$ cat src/rtl/vga_sync_gen.sv
// VGA raster timing generator: pixel-rate clock enable, scan counters and
// registered sync/blanking/strobe outputs, all decoded from next-state counts.
module vga_sync_gen #(
  parameter int unsigned H_ACTIVE = 640,
  parameter int unsigned H_FP     = 16,
  parameter int unsigned H_SYNC   = 96,
  parameter int unsigned H_BP     = 48,
  parameter int unsigned V_ACTIVE = 480,
  parameter int unsigned V_FP     = 10,
  parameter int unsigned V_SYNC   = 2,
  parameter int unsigned V_BP     = 33,
  parameter int unsigned CLK_DIV  = 2,
  parameter bit          HS_POL   = 1'b0,
  parameter bit          VS_POL   = 1'b0
) (
  input  logic        clk,
  input  logic        rst_n,
  output logic [10:0] pix_x,
  output logic [10:0] pix_y,
  output logic        hsync,
  output logic        vsync,
  output logic        video_on,
  output logic        pix_tick,
  output logic        line_start,
  output logic        frame_start
);

  localparam int unsigned HTotal = H_ACTIVE + H_FP + H_SYNC + H_BP;
  localparam int unsigned VTotal = V_ACTIVE + V_FP + V_SYNC + V_BP;
  localparam int unsigned DivW   = (CLK_DIV > 1) ? $clog2(CLK_DIV) : 1;

  localparam logic [DivW-1:0] DivLast = DivW'(CLK_DIV - 1);
  localparam logic [10:0] HLast    = 11'(HTotal - 1);
  localparam logic [10:0] VLast    = 11'(VTotal - 1);
  localparam logic [10:0] HAct     = 11'(H_ACTIVE);
  localparam logic [10:0] VAct     = 11'(V_ACTIVE);
  localparam logic [10:0] HsFirst  = 11'(H_ACTIVE + H_FP);
  localparam logic [10:0] HsLast   = 11'(H_ACTIVE + H_FP + H_SYNC - 1);
  localparam logic [10:0] VsFirst  = 11'(V_ACTIVE + V_FP);
  localparam logic [10:0] VsLast   = 11'(V_ACTIVE + V_FP + V_SYNC - 1);

  if (HTotal > 2047 || VTotal > 2047) begin : g_bad_total
    $error("vga_sync_gen: H_TOTAL/V_TOTAL must not exceed 2047");
  end
  if (CLK_DIV < 1) begin : g_bad_div
    $error("vga_sync_gen: CLK_DIV must be at least 1");
  end

  logic [DivW-1:0] div_q, div_d;
  logic [10:0]     h_q, h_d;
  logic [10:0]     v_q, v_d;
  logic            hs_q, hs_d;
  logic            vs_q, vs_d;
  logic            von_q, von_d;
  logic            tick_q, tick_d;
  logic            ls_q, ls_d;
  logic            fs_q, fs_d;
  logic            adv;

  always_comb begin
    adv   = (div_q == DivLast);
    div_d = adv ? '0 : div_q + DivW'(1);
    h_d   = h_q;
    v_d   = v_q;
    if (adv) begin
      if (h_q == HLast) begin
        h_d = '0;
        v_d = (v_q == VLast) ? '0 : v_q + 11'd1;
      end else begin
        h_d = h_q + 11'd1;
      end
    end
    // Decode from next counts so every output changes on the same edge.
    hs_d   = ((h_d >= HsFirst) && (h_d <= HsLast)) ? HS_POL : ~HS_POL;
    vs_d   = ((v_d >= VsFirst) && (v_d <= VsLast)) ? VS_POL : ~VS_POL;
    von_d  = (h_d < HAct) && (v_d < VAct);
    tick_d = adv;
    ls_d   = adv && (h_d == '0);
    fs_d   = adv && (h_d == '0) && (v_d == '0);
  end

  always_ff @(posedge clk or negedge rst_n) begin
    if (!rst_n) begin
      div_q  <= '0;
      h_q    <= HLast;
      v_q    <= VLast;
      hs_q   <= ~HS_POL;
      vs_q   <= ~VS_POL;
      von_q  <= 1'b0;
      tick_q <= 1'b0;
      ls_q   <= 1'b0;
      fs_q   <= 1'b0;
    end else begin
      div_q  <= div_d;
      h_q    <= h_d;
      v_q    <= v_d;
      hs_q   <= hs_d;
      vs_q   <= vs_d;
      von_q  <= von_d;
      tick_q <= tick_d;
      ls_q   <= ls_d;
      fs_q   <= fs_d;
    end
  end

  assign pix_x       = h_q;
  assign pix_y       = v_q;
  assign hsync       = hs_q;
  assign vsync       = vs_q;
  assign video_on    = von_q;
  assign pix_tick    = tick_q;
  assign line_start  = ls_q;
  assign frame_start = fs_q;

endmodule

$ cat config.mk
export PLATFORM = asap7
export DESIGN_NAME = vga_sync_gen
export DESIGN_NICKNAME = d
export VERILOG_FILES = /design/src/rtl/vga_sync_gen.sv
export SDC_FILE = /design/constraint.sdc
export NUM_CORES = 1
export LEC_CHECK = 0
export ABC_AREA = 1
export BUFFER_PORTS_ARGS = -buffer_cell BUFx2_ASAP7_75t_R
export CAP_MARGIN = 15
export CORE_MARGIN = 1
export CORE_UTILIZATION = 25
export CORNER = BC
export CTS_BUF_LIST = BUFx4_ASAP7_75t_R
export CTS_CLUSTER_DIAMETER = 25
export DETAILED_ROUTE_END_ITERATION = 12
export GPL_TIMING_DRIVEN = 0
export PLACE_DENSITY = 0.41
export SLEW_MARGIN = 20
export SYNTH_ARGS = -nofsm -noshare
export SYNTH_HDL_FRONTEND = slang
export SYNTH_SLANG_ARGS = --single-unit
$ cat constraint.sdc
# times in ps, capacitances in fF
create_clock -name clk -period 239 [get_ports clk]
set_input_delay 23.9 -clock clk [delete_from_list [all_inputs] [get_ports clk]]
set_output_delay 23.9 -clock clk [all_outputs]
set_load 0.5 [all_outputs]
==> results.json, run 1 <==
{
  "yosysSeqAreaShare": 0.352,
  "fin_crit_ps": 228,
  "syn_area_um2": 31.2,
  "routedWlPerCell_um": 1.61,
  "r2r_slack_ps": 11,
  "worstMarginPinSlew_ps": 122,
  "grtUsageTotal": 0.0438,
  "die_area_um2": 173,
  "rsz0062_at_grt": "no",
  "synth_cells": 215,
  "via_per_inst": 5.10,
  "cts_tree": "built",
  "ys_types": 33,
  "seq_power_share": 0.449,
  "ant_nets": 0,
  "max-cap-violations": 0,
  "crit_slowest_cell": "DFFASRHQNx1",
  "synth_ff_type": "DFFASRHQNx1",
  "clockBufferDepth": 2,
  "die_w_um": 13.2,
  "crit_chain": "NOR2x2 > NAND3x2 > NOR2x2 > NAND2x2 > INVx3 > NAND2x2 > OAI21x1 > OAI21x1 > NOR2x1 > NAND2x2",
  "antennaDiodeCount": 0,
  "syn_area_per_cell_um2": 0.145,
  "crit_fanout": 6,
  "cts_htree_levels": 2,
  "skew_ps": 1.95,
  "p_int_w": 0.000173,
  "dr.first_iter.drc_count": 37,
  "path_delay_family": "simple AND/OR/NAND/NOR gates",
  "min_path_type": "input pin to async pin",
  "clkPwrFrac": 0.518,
  "critical_path_class": "flop to flop",
  "rows": 41,
  "drive_gt1_frac": 0.399,
  "crit_path_end_kind": "flop",
  "cts.sink_count": 29,
  "power_w": 0.000248,
  "asyncSetResetFlopFracSynth": 1.00,
  "placed_cells": 354,
  "hold_slack_ps": -0.0949,
  "yosysWarningCount": 1,
  "vias": 1861,
  "slew_headroom": 0.619,
  "cts_resized": 0,
  "synth_seq_cells": 29,
  "setup_tns_ps": 0,
  "fin_nets": 285,
  "finalHoldViolCount": 1,
  "io_buffers": 29,
  "cpMostUsedCell": "NAND2x2",
  "grt_pass1_vias": 1781,
  "gp_congestion": 0.541,
  "timing.fmax_mhz": 4390,
  "firstDrtPassIters": 3,
  "startpoint_type": "flop",
  "initial_core_util": 0.253,
  "numCtsBuffers": 5,
  "clk_latency_ps": 41,
  "failed_checks": "hold timing",
  "ir_drop_uv": 2740,
  "fillerInstances": 628,
  "p_sw_w": 0.0000754,
  "root_buffer": "BUFx4",
  "hpwl_um": 469,
  "drc": 0,
  "dieHeight_um": 13.2,
  "drv_slew": 0,
  "grt_max_degree": 30,
  "pwr-share-comb": 0.034,
  "required_ps": 267,
  "setup_violations": 0,
  "cp.buffers_inverters": 1,
  "finalCritPeriodShare": 0.954,
  "p_per_area_nw_per_um2": 6540,
  "grt_pass1_wl_um": 939,
  "ios": 30,
  "crit_arrival_ps": 256,
  "cts.clk_slew.worst_paths_ps": 15,
  "drt_wl_total_um": 589,
  "stdcell_count": 365,
  "swShare": 0.304,
  "p_leak_nw": 22.0,
  "outcome": "finished with violations",
  "grt_overflow": 0,
  "cpPeakStageDelay_ps": 57,
  "area_growth_pct": 21.8,
  "core_region_area_um2": 123
}
==> Yosys cell counts (all sizes together) (2+ instances only) <==
cell | count | area, um2
AO21 | 2 | 0.190
NAND3 | 10 | 1.74
AOI21 | 7 | 0.816
DFFASRHQN | 29 | 11.0
XOR2 | 9 | 1.46
INV | 42 | 2.06
AND2 | 8 | 0.816
OR4 | 2 | 0.204
OA21 | 3 | 0.306
NOR2 | 39 | 4.46
NAND2 | 33 | 3.70
BUF | 7 | 0.977
OAI21 | 10 | 1.17
NOR3 | 9 | 1.84
==> power groups by stage <==
| stage | Combinational [W] | Sequential, W | Clock (W) |
|---|---|---|---|
| after floorplan | 0.00000367 | 0.000114 | 0 |
| after global placement | 0.00000834 | 0.000114 | 0 |
| after detailed placement | 0.00000845 | 0.000114 | 0 |
| after CTS | 0.00000845 | 0.000111 | 0.000132 |
| after global routing | 0.00000923 | 0.000111 | 0.000139 |
| final | 0.00000834 | 0.000111 | 0.000129 |
==> logic make-up after synthesis <==
kind of cell | after synthesis | share of synthesized area
AO/OA/AOI/OAI | 23 | 0.0841
XOR/XNOR | 9 | 0.0467
AND/OR/NAND/NOR | 104 | 0.418
flip-flops | 29 | 0.352
other | 1 | 0.00140
buffers and inverters | 49 | 0.0972
==> state kept, by name (all words and copies together), names as in the netlist <==
signal	flops
vsync	1
pix_x	11
hsync	1
pix_tick	1
adv	1
pix_y	11
video_on	1
frame_start	1
line_start	1
==> placed cells by master (no fill, tap or decap), drive strengths merged <==
cell type	netlist	final
AND2	8	8
AND3	1	1
AND4	1	1
AO21	2	2
AOI21	7	7
BUF	7	46
DFFASRHQN	29	29
INV	42	43
NAND2	33	33
NAND3	10	10
NOR2	39	39
NOR3	9	9
OA21	3	3
OAI21	10	10
OAI22	1	1
OR3	1	1
OR4	2	2
TIEHI	1	29
XOR2	9	9
==> what timing repair did <==
action	4_1_cts	5_1_grt
hold buffers	0	0
setup endpoints to repair	1	1
setup buffers	1	3
==> cell type report <==
type | instances | area [um2] | area share
Clock inverter | 1 | 0.0583 | 0.00153
Buffer | 7 | 0.977 | 0.0257
Tap cell | 82 | 2.39 | 0.0629
Inverter | 42 | 2.06 | 0.0541
Clock buffer | 6 | 0.612 | 0.0161
Multi-Input combinational cell | 136 | 17.1 | 0.451
Timing Repair Buffer | 33 | 2.52 | 0.0664
Tie cell | 29 | 1.27 | 0.0334
Sequential cell | 29 | 11.0 | 0.289
==> metrics by stage <==
step / setup WS, ps / utilization / instance area [um2]
after floorplan: 21.2 / - / 32.4
after global placement: 1.05 / 0.300 / 36.9
after detailed placement: 0.617 / 0.300 / 36.9
after CTS: 3.25 / 0.307 / 37.7
after global routing: 1.70 / 0.309 / 38.0
final: 11.0 / 0.309 / 38.0
==> layer usage <==
metal  share of wire  GRT usage  routed length (um)  vias up
M1                 -          -                   -      745
M4             0.037     0.0116                  22       23
M2              0.45      0.100                 263     1040
M3              0.47     0.0834                 277       53
M7                 0          0                   0        -
M5             0.044     0.0195                  26        0
M6                 0          0                   0        0
==> final timing paths <==
kind	start	end	cells past startpoint
max	pix_x[8]	vsync	10
min	rst_n	frame_start	1
max reg2reg	pix_x[8]	vsync	10
min reg2reg	adv	adv	1
max in group asynchronous	rst_n	hsync	1
min in group clk	adv	adv	1
Note: power is estimated with default switching activity, not from simulation.
==> run 2, diff against run 1 <==
Settings changed: CTS_BUF_LIST BUFx4_ASAP7_75t_R to BUFx4_ASAP7_75t_R BUFx8_ASAP7_75t_R, RECOVER_POWER set to 50, SETUP_SLACK_MARGIN set to 20.0.
==> run 2 against run 1 <==
The flow now finishes without violations. Hold slack improved by 0.12 ps. Largest power group unchanged. Non-clock buffer count is 18 higher. Critical path type unchanged. Critical path depth is 2 higher. Highest routed layer unchanged. Routed wire length up 4.4%. Sequential cell count unchanged. Design area grew 5.1%. Sequential power hardly changed. Sequential share of layout area fell by 1.4 points.
==> results.json, run 2 (synthesis gave the netlist of run 1 again) <==
{
  "grt_pass1_wl_um": 967,
  "grt_pass1_vias": 1837,
  "ios": 30,
  "swShare": 0.277,
  "required_ps": 267,
  "p_sw_w": 0.0000729,
  "initial_core_util": 0.253,
  "layout_common_cells": "INVx1, BUFx2, DFFASRHQNx1, TIEHIx1, NOR2x1",
  "fin_nets": 303,
  "die_area_um2": 173,
  "clk_latency_ps": 41,
  "drt_wl_total_um": 615,
  "drv_slew": 0,
  "critical_path_class": "flop to flop",
  "clkPwrFrac": 0.545,
  "firstDrtPassIters": 2,
  "core_region_area_um2": 123,
  "grt_max_degree": 30,
  "fillerInstances": 627,
  "numCtsBuffers": 5,
  "pwr-share-comb": 0.032,
  "cts.sink_count": 29,
  "startpoint_type": "flop",
  "p_per_area_nw_per_um2": 6590,
  "io_buffers": 29,
  "routedWlPerCell_um": 1.61,
  "slew_headroom": 0.621,
  "dieHeight_um": 13.2,
  "hpwl_um": 469,
  "layout_commonest_cell": "INVx1",
  "min_path_type": "input pin to async pin",
  "finalHoldViolCount": 0,
  "rsz0062_at_grt": "yes",
  "fin_crit_ps": 219,
  "vias": 1960,
  "p_int_w": 0.000190,
  "grt_overflow": 0,
  "p_leak_nw": 24.8,
  "setup_violations": 0,
  "crit_path_end_kind": "flop",
  "crit_arrival_ps": 247,
  "cts_htree_levels": 2,
  "gp_congestion": 0.541,
  "final_area_um2": 39.9,
  "max-cap-violations": 0,
  "setup_tns_ps": 0,
  "area_growth_pct": 28.0,
  "antennaDiodeCount": 0,
  "final.setup.worst_slack_ps": 19.5,
  "die_w_um": 13.2,
  "drive_gt1_frac": 0.439,
  "cts_tree": "built",
  "seq_power_share": 0.424,
  "dpl_cell_area_um2": 36.9,
  "ir_drop_uv": 3560,
  "skew_ps": 2.19,
  "finalCritPeriodShare": 0.918,
  "via_per_inst": 5.12,
  "rows": 41,
  "dp_slack_ps": 0.617,
  "ant_nets": 0,
  "cts_hold_buf": 0,
  "dr.first_iter.drc_count": 43,
  "timing.fmax_mhz": 4560,
  "root_buffer": "BUFx4",
  "outcome": "completed",
  "drc": 0,
  "grtUsageTotal": 0.0451,
  "worstMarginPinSlew_ps": 121,
  "clockBufferDepth": 2,
  "cts.clk_slew.worst_paths_ps": 15,
  "crit_fanout": 5
}
[run 2: what timing repair did]
action                                  CTS  global route
endpoints found under the setup margin    4             4
cloned                                    1             0
pin swaps                                 3             8
gates resized for setup                   1             3
setup buffers                            12             9
[run 2: worst paths after layout]
kind	to	start	cells after the start	slack [ps]
worst max register to register	frame_start	pix_x[1]	12	20
worst max-delay path	frame_start	pix_x[1]	12	20
worst min-delay path	frame_start	rst_n	1	0.03
min in group clk	adv	adv	1	46
worst min register to register	adv	adv	1	46
max in group asynchronous	pix_x[4]	rst_n	1	182
[run 2: routing by layer]
layer  vias to the layer above  global-route usage  wire length (um)
M7                           -                   0                 0
M6                           0                   0                 0
M5                           0              0.0195                26
M4                          23              0.0116                23
M3                          68              0.0884               298
M2                        1088               0.101               267
M1                         781                   -                 -
[run 2: per-stage QoR]
stage	hold WS (ps)	power (W)	std cells	util
detailed placement	48.1	0.000123	354	0.300
finish	0.0274	0.000263	383	0.324
CTS	3.15	0.000269	374	0.317
global route	3.06	0.000275	383	0.324
floorplan	-1.89	0.000118	243	-
global placement	47.0	0.000123	354	0.300
[run 2: cell type report]
class	instances	area, um2	area share
buffer	7	0.977	0.0245
clock buffer	7	0.787	0.0197
inverter	42	2.04	0.0511
multi-input combinational	136	17.2	0.432
sequential	29	11.0	0.275
tap	82	2.39	0.0599
tie	29	1.27	0.0318
timing repair buffer	51	4.23	0.106
[run 2: worst max-delay path, stage by stage, from the launching register on]
cell,delay (ps)
DFFASRHQNx1,54
BUFx2,21
INVx3,7
NAND2x2,10
NOR2x2,10
NAND2x2,15
BUFx12f,17
NOR3x2,14
OAI21x1,15
NAND2x1,10
NOR2x1,9
NAND2x1,10
NOR2x2,7
[run 2: power groups by stage]
stage	clock [W]	sequential, W	combinational [W]
2_1_floorplan	0	0.000114	0.00000367
3_3_place_gp	0	0.000114	0.00000834
3_5_place_dp	0	0.000114	0.00000845
4_1_cts	0.000149	0.000112	0.00000845
5_1_grt	0.000154	0.000111	0.00000923
6_report	0.000143	0.000112	0.00000833
==> run 3, diff against run 2 <==
Settings changed: SETUP_SLACK_MARGIN 20.0 to unset.
==> run 3 against run 2 <==
The run now ends with hold timing unresolved. Non-clock buffer count is 18 lower. Maximum frequency is 3.7% lower. Hold slack worse by 0.21 ps. Sequential share of layout area is 1.3 points higher. Register-to-register slack worse by 9 ps. Utilization is 1.5 points lower. Die area stayed put. Setup slack worse by 8.6 ps. First-iteration DRC count is 14% lower. Critical path type unchanged. Largest cell class unchanged.
==> results.json, run 3 (synthesis gave the netlist of run 1 again) <==
{
  "cp.buffers_inverters": 1,
  "die_w_um": 13.2,
  "finalHoldViolCount": 1,
  "timing.fmax_mhz": 4390,
  "crit_chain": "NOR2x2 > NAND3x2 > NOR2x2 > NAND2x2 > INVx3 > NAND2x2 > OAI21x1 > OAI21x1 > NOR2x1 > NAND2x2",
  "r2r_slack_ps": 11,
  "rsz0062_at_grt": "no",
  "drc": 0,
  "stdcell_count": 365,
  "layout_commonest_cell": "INVx1",
  "root_buffer": "BUFx4",
  "cts.sink_count": 29,
  "dieHeight_um": 13.2,
  "fin_crit_ps": 228,
  "io_buffers": 29,
  "crit_slowest_cell": "DFFASRHQNx1",
  "fin_nets": 285,
  "skew_ps": 2.07,
  "drv_slew": 0,
  "crit_arrival_ps": 256,
  "critical_path_class": "flop to flop",
  "antennaDiodeCount": 0,
  "initial_core_util": 0.253,
  "startpoint_type": "flop",
  "grt_pass1_wl_um": 938,
  "required_ps": 267,
  "hold_slack_ps": -0.181,
  "placed_cells": 354,
  "worstMarginPinSlew_ps": 122,
  "cts_htree_levels": 2,
  "p_leak_nw": 21.9,
  "grt_max_degree": 30,
  "numCtsBuffers": 5,
  "firstDrtPassIters": 3,
  "failed_checks": "hold timing",
  "routedWlPerCell_um": 1.62,
  "drt_wl_total_um": 590,
  "hpwl_um": 469,
  "die_area_um2": 173,
  "p_per_area_nw_per_um2": 6960,
  "ir_drop_uv": 3570,
  "max-cap-violations": 0,
  "dr.first_iter.drc_count": 37,
  "core_region_area_um2": 123,
  "clockBufferDepth": 2,
  "cts_resized": 0,
  "cts_tree": "built",
  "cts.clk_slew.worst_paths_ps": 15,
  "final_core_util": 0.309,
  "via_per_inst": 5.09,
  "grt_overflow": 0,
  "clk_latency_ps": 41,
  "area_growth_pct": 22.1,
  "power_w": 0.000265,
  "slew_headroom": 0.620,
  "crit_fanout": 6,
  "cpPeakStageDelay_ps": 57,
  "grtUsageTotal": 0.0437,
  "setup_violations": 0,
  "gp_congestion": 0.541,
  "path_delay_family": "simple AND/OR/NAND/NOR gates",
  "layout_common_cells": "INVx1, BUFx2, DFFASRHQNx1, TIEHIx1, NOR2x1",
  "min_path_type": "input pin to async pin",
  "cpMostUsedCell": "NAND2x2",
  "ios": 30,
  "grt_pass1_vias": 1780,
  "setup_tns_ps": 0,
  "ant_nets": 0,
  "outcome": "finished with violations",
  "finalCritPeriodShare": 0.954,
  "drive_gt1_frac": 0.396,
  "rows": 41,
  "vias": 1858,
  "crit_path_end_kind": "flop"
}
run 3: path summary, 6_finish.rpt:
check / from / to / cells after the start
setup / recovery: pix_x[8] / vsync / 10
hold / removal: rst_n / frame_start / 1
setup reg to reg: pix_x[8] / vsync / 10
hold reg to reg: adv / adv / 1
max in group asynchronous: rst_n / hsync / 1
min in group clk: adv / adv / 1
run 3: layout make-up:
| type | count | area, um2 |
|---|---|---|
| Timing Repair Buffer | 33 | 2.51 |
| Multi-Input combinational cell | 136 | 17.1 |
| Fill cell | 626 | 85.1 |
| Tap cell | 82 | 2.39 |
| Tie cell | 29 | 1.27 |
| Sequential cell | 29 | 11.0 |
| Inverter | 42 | 2.03 |
| Buffer | 7 | 0.977 |
| Clock buffer | 7 | 0.787 |
run 3: worst register-to-register path, stage delays in order, from the launching register on:
cell         delay [ps]
DFFASRHQNx1          57
NOR2x2               22
NAND3x2              21
NOR2x2               23
NAND2x2              21
INVx3                 8
NAND2x2              12
OAI21x1              10
OAI21x1              15
NOR2x1               16
NAND2x2              10
run 3: repair_timing:
| item | CTS | global route |
|---|---|---|
| endpoints found under the hold margin | 0 | 0 |
| gates cloned | 0 | 0 |
| setup buffers | 1 | 3 |
| endpoints found under the setup margin | 1 | 1 |
| hold buffers | 0 | 0 |
run 3: metal layers:
| metal | vias up | global-route usage | wire length [um] |
|---|---|---|---|
| M2 | 1037 | 0.100 | 264 |
| M6 | 0 | 0 | 0 |
| M3 | 53 | 0.0834 | 277 |
| M1 | 745 | - | - |
| M4 | 23 | 0.0116 | 21 |
| M5 | 0 | 0.0195 | 26 |
| M7 | - | 0 | 0 |
run 3: where the power goes:
group | total (W) | internal, W | switching [W]
clock | 0.000145 | 0.0000786 | 0.0000665
combinational | 0.00000834 | 0.000000308 | 0.00000801
sequential | 0.000112 | 0.000112 | 0
total | 0.000265 | 0.000190 | 0.0000746
run 3: metrics by stage:
stage	hold slack (ps)	setup WS (ps)	instance area [um2]
2_1_floorplan	-1.89	21.2	32.4
3_3_place_gp	47.0	1.05	36.9
3_5_place_dp	48.1	0.617	36.9
4_1_cts	3.15	3.24	37.9
5_1_grt	3.06	1.70	38.1
6_report	-0.181	11.0	38.1
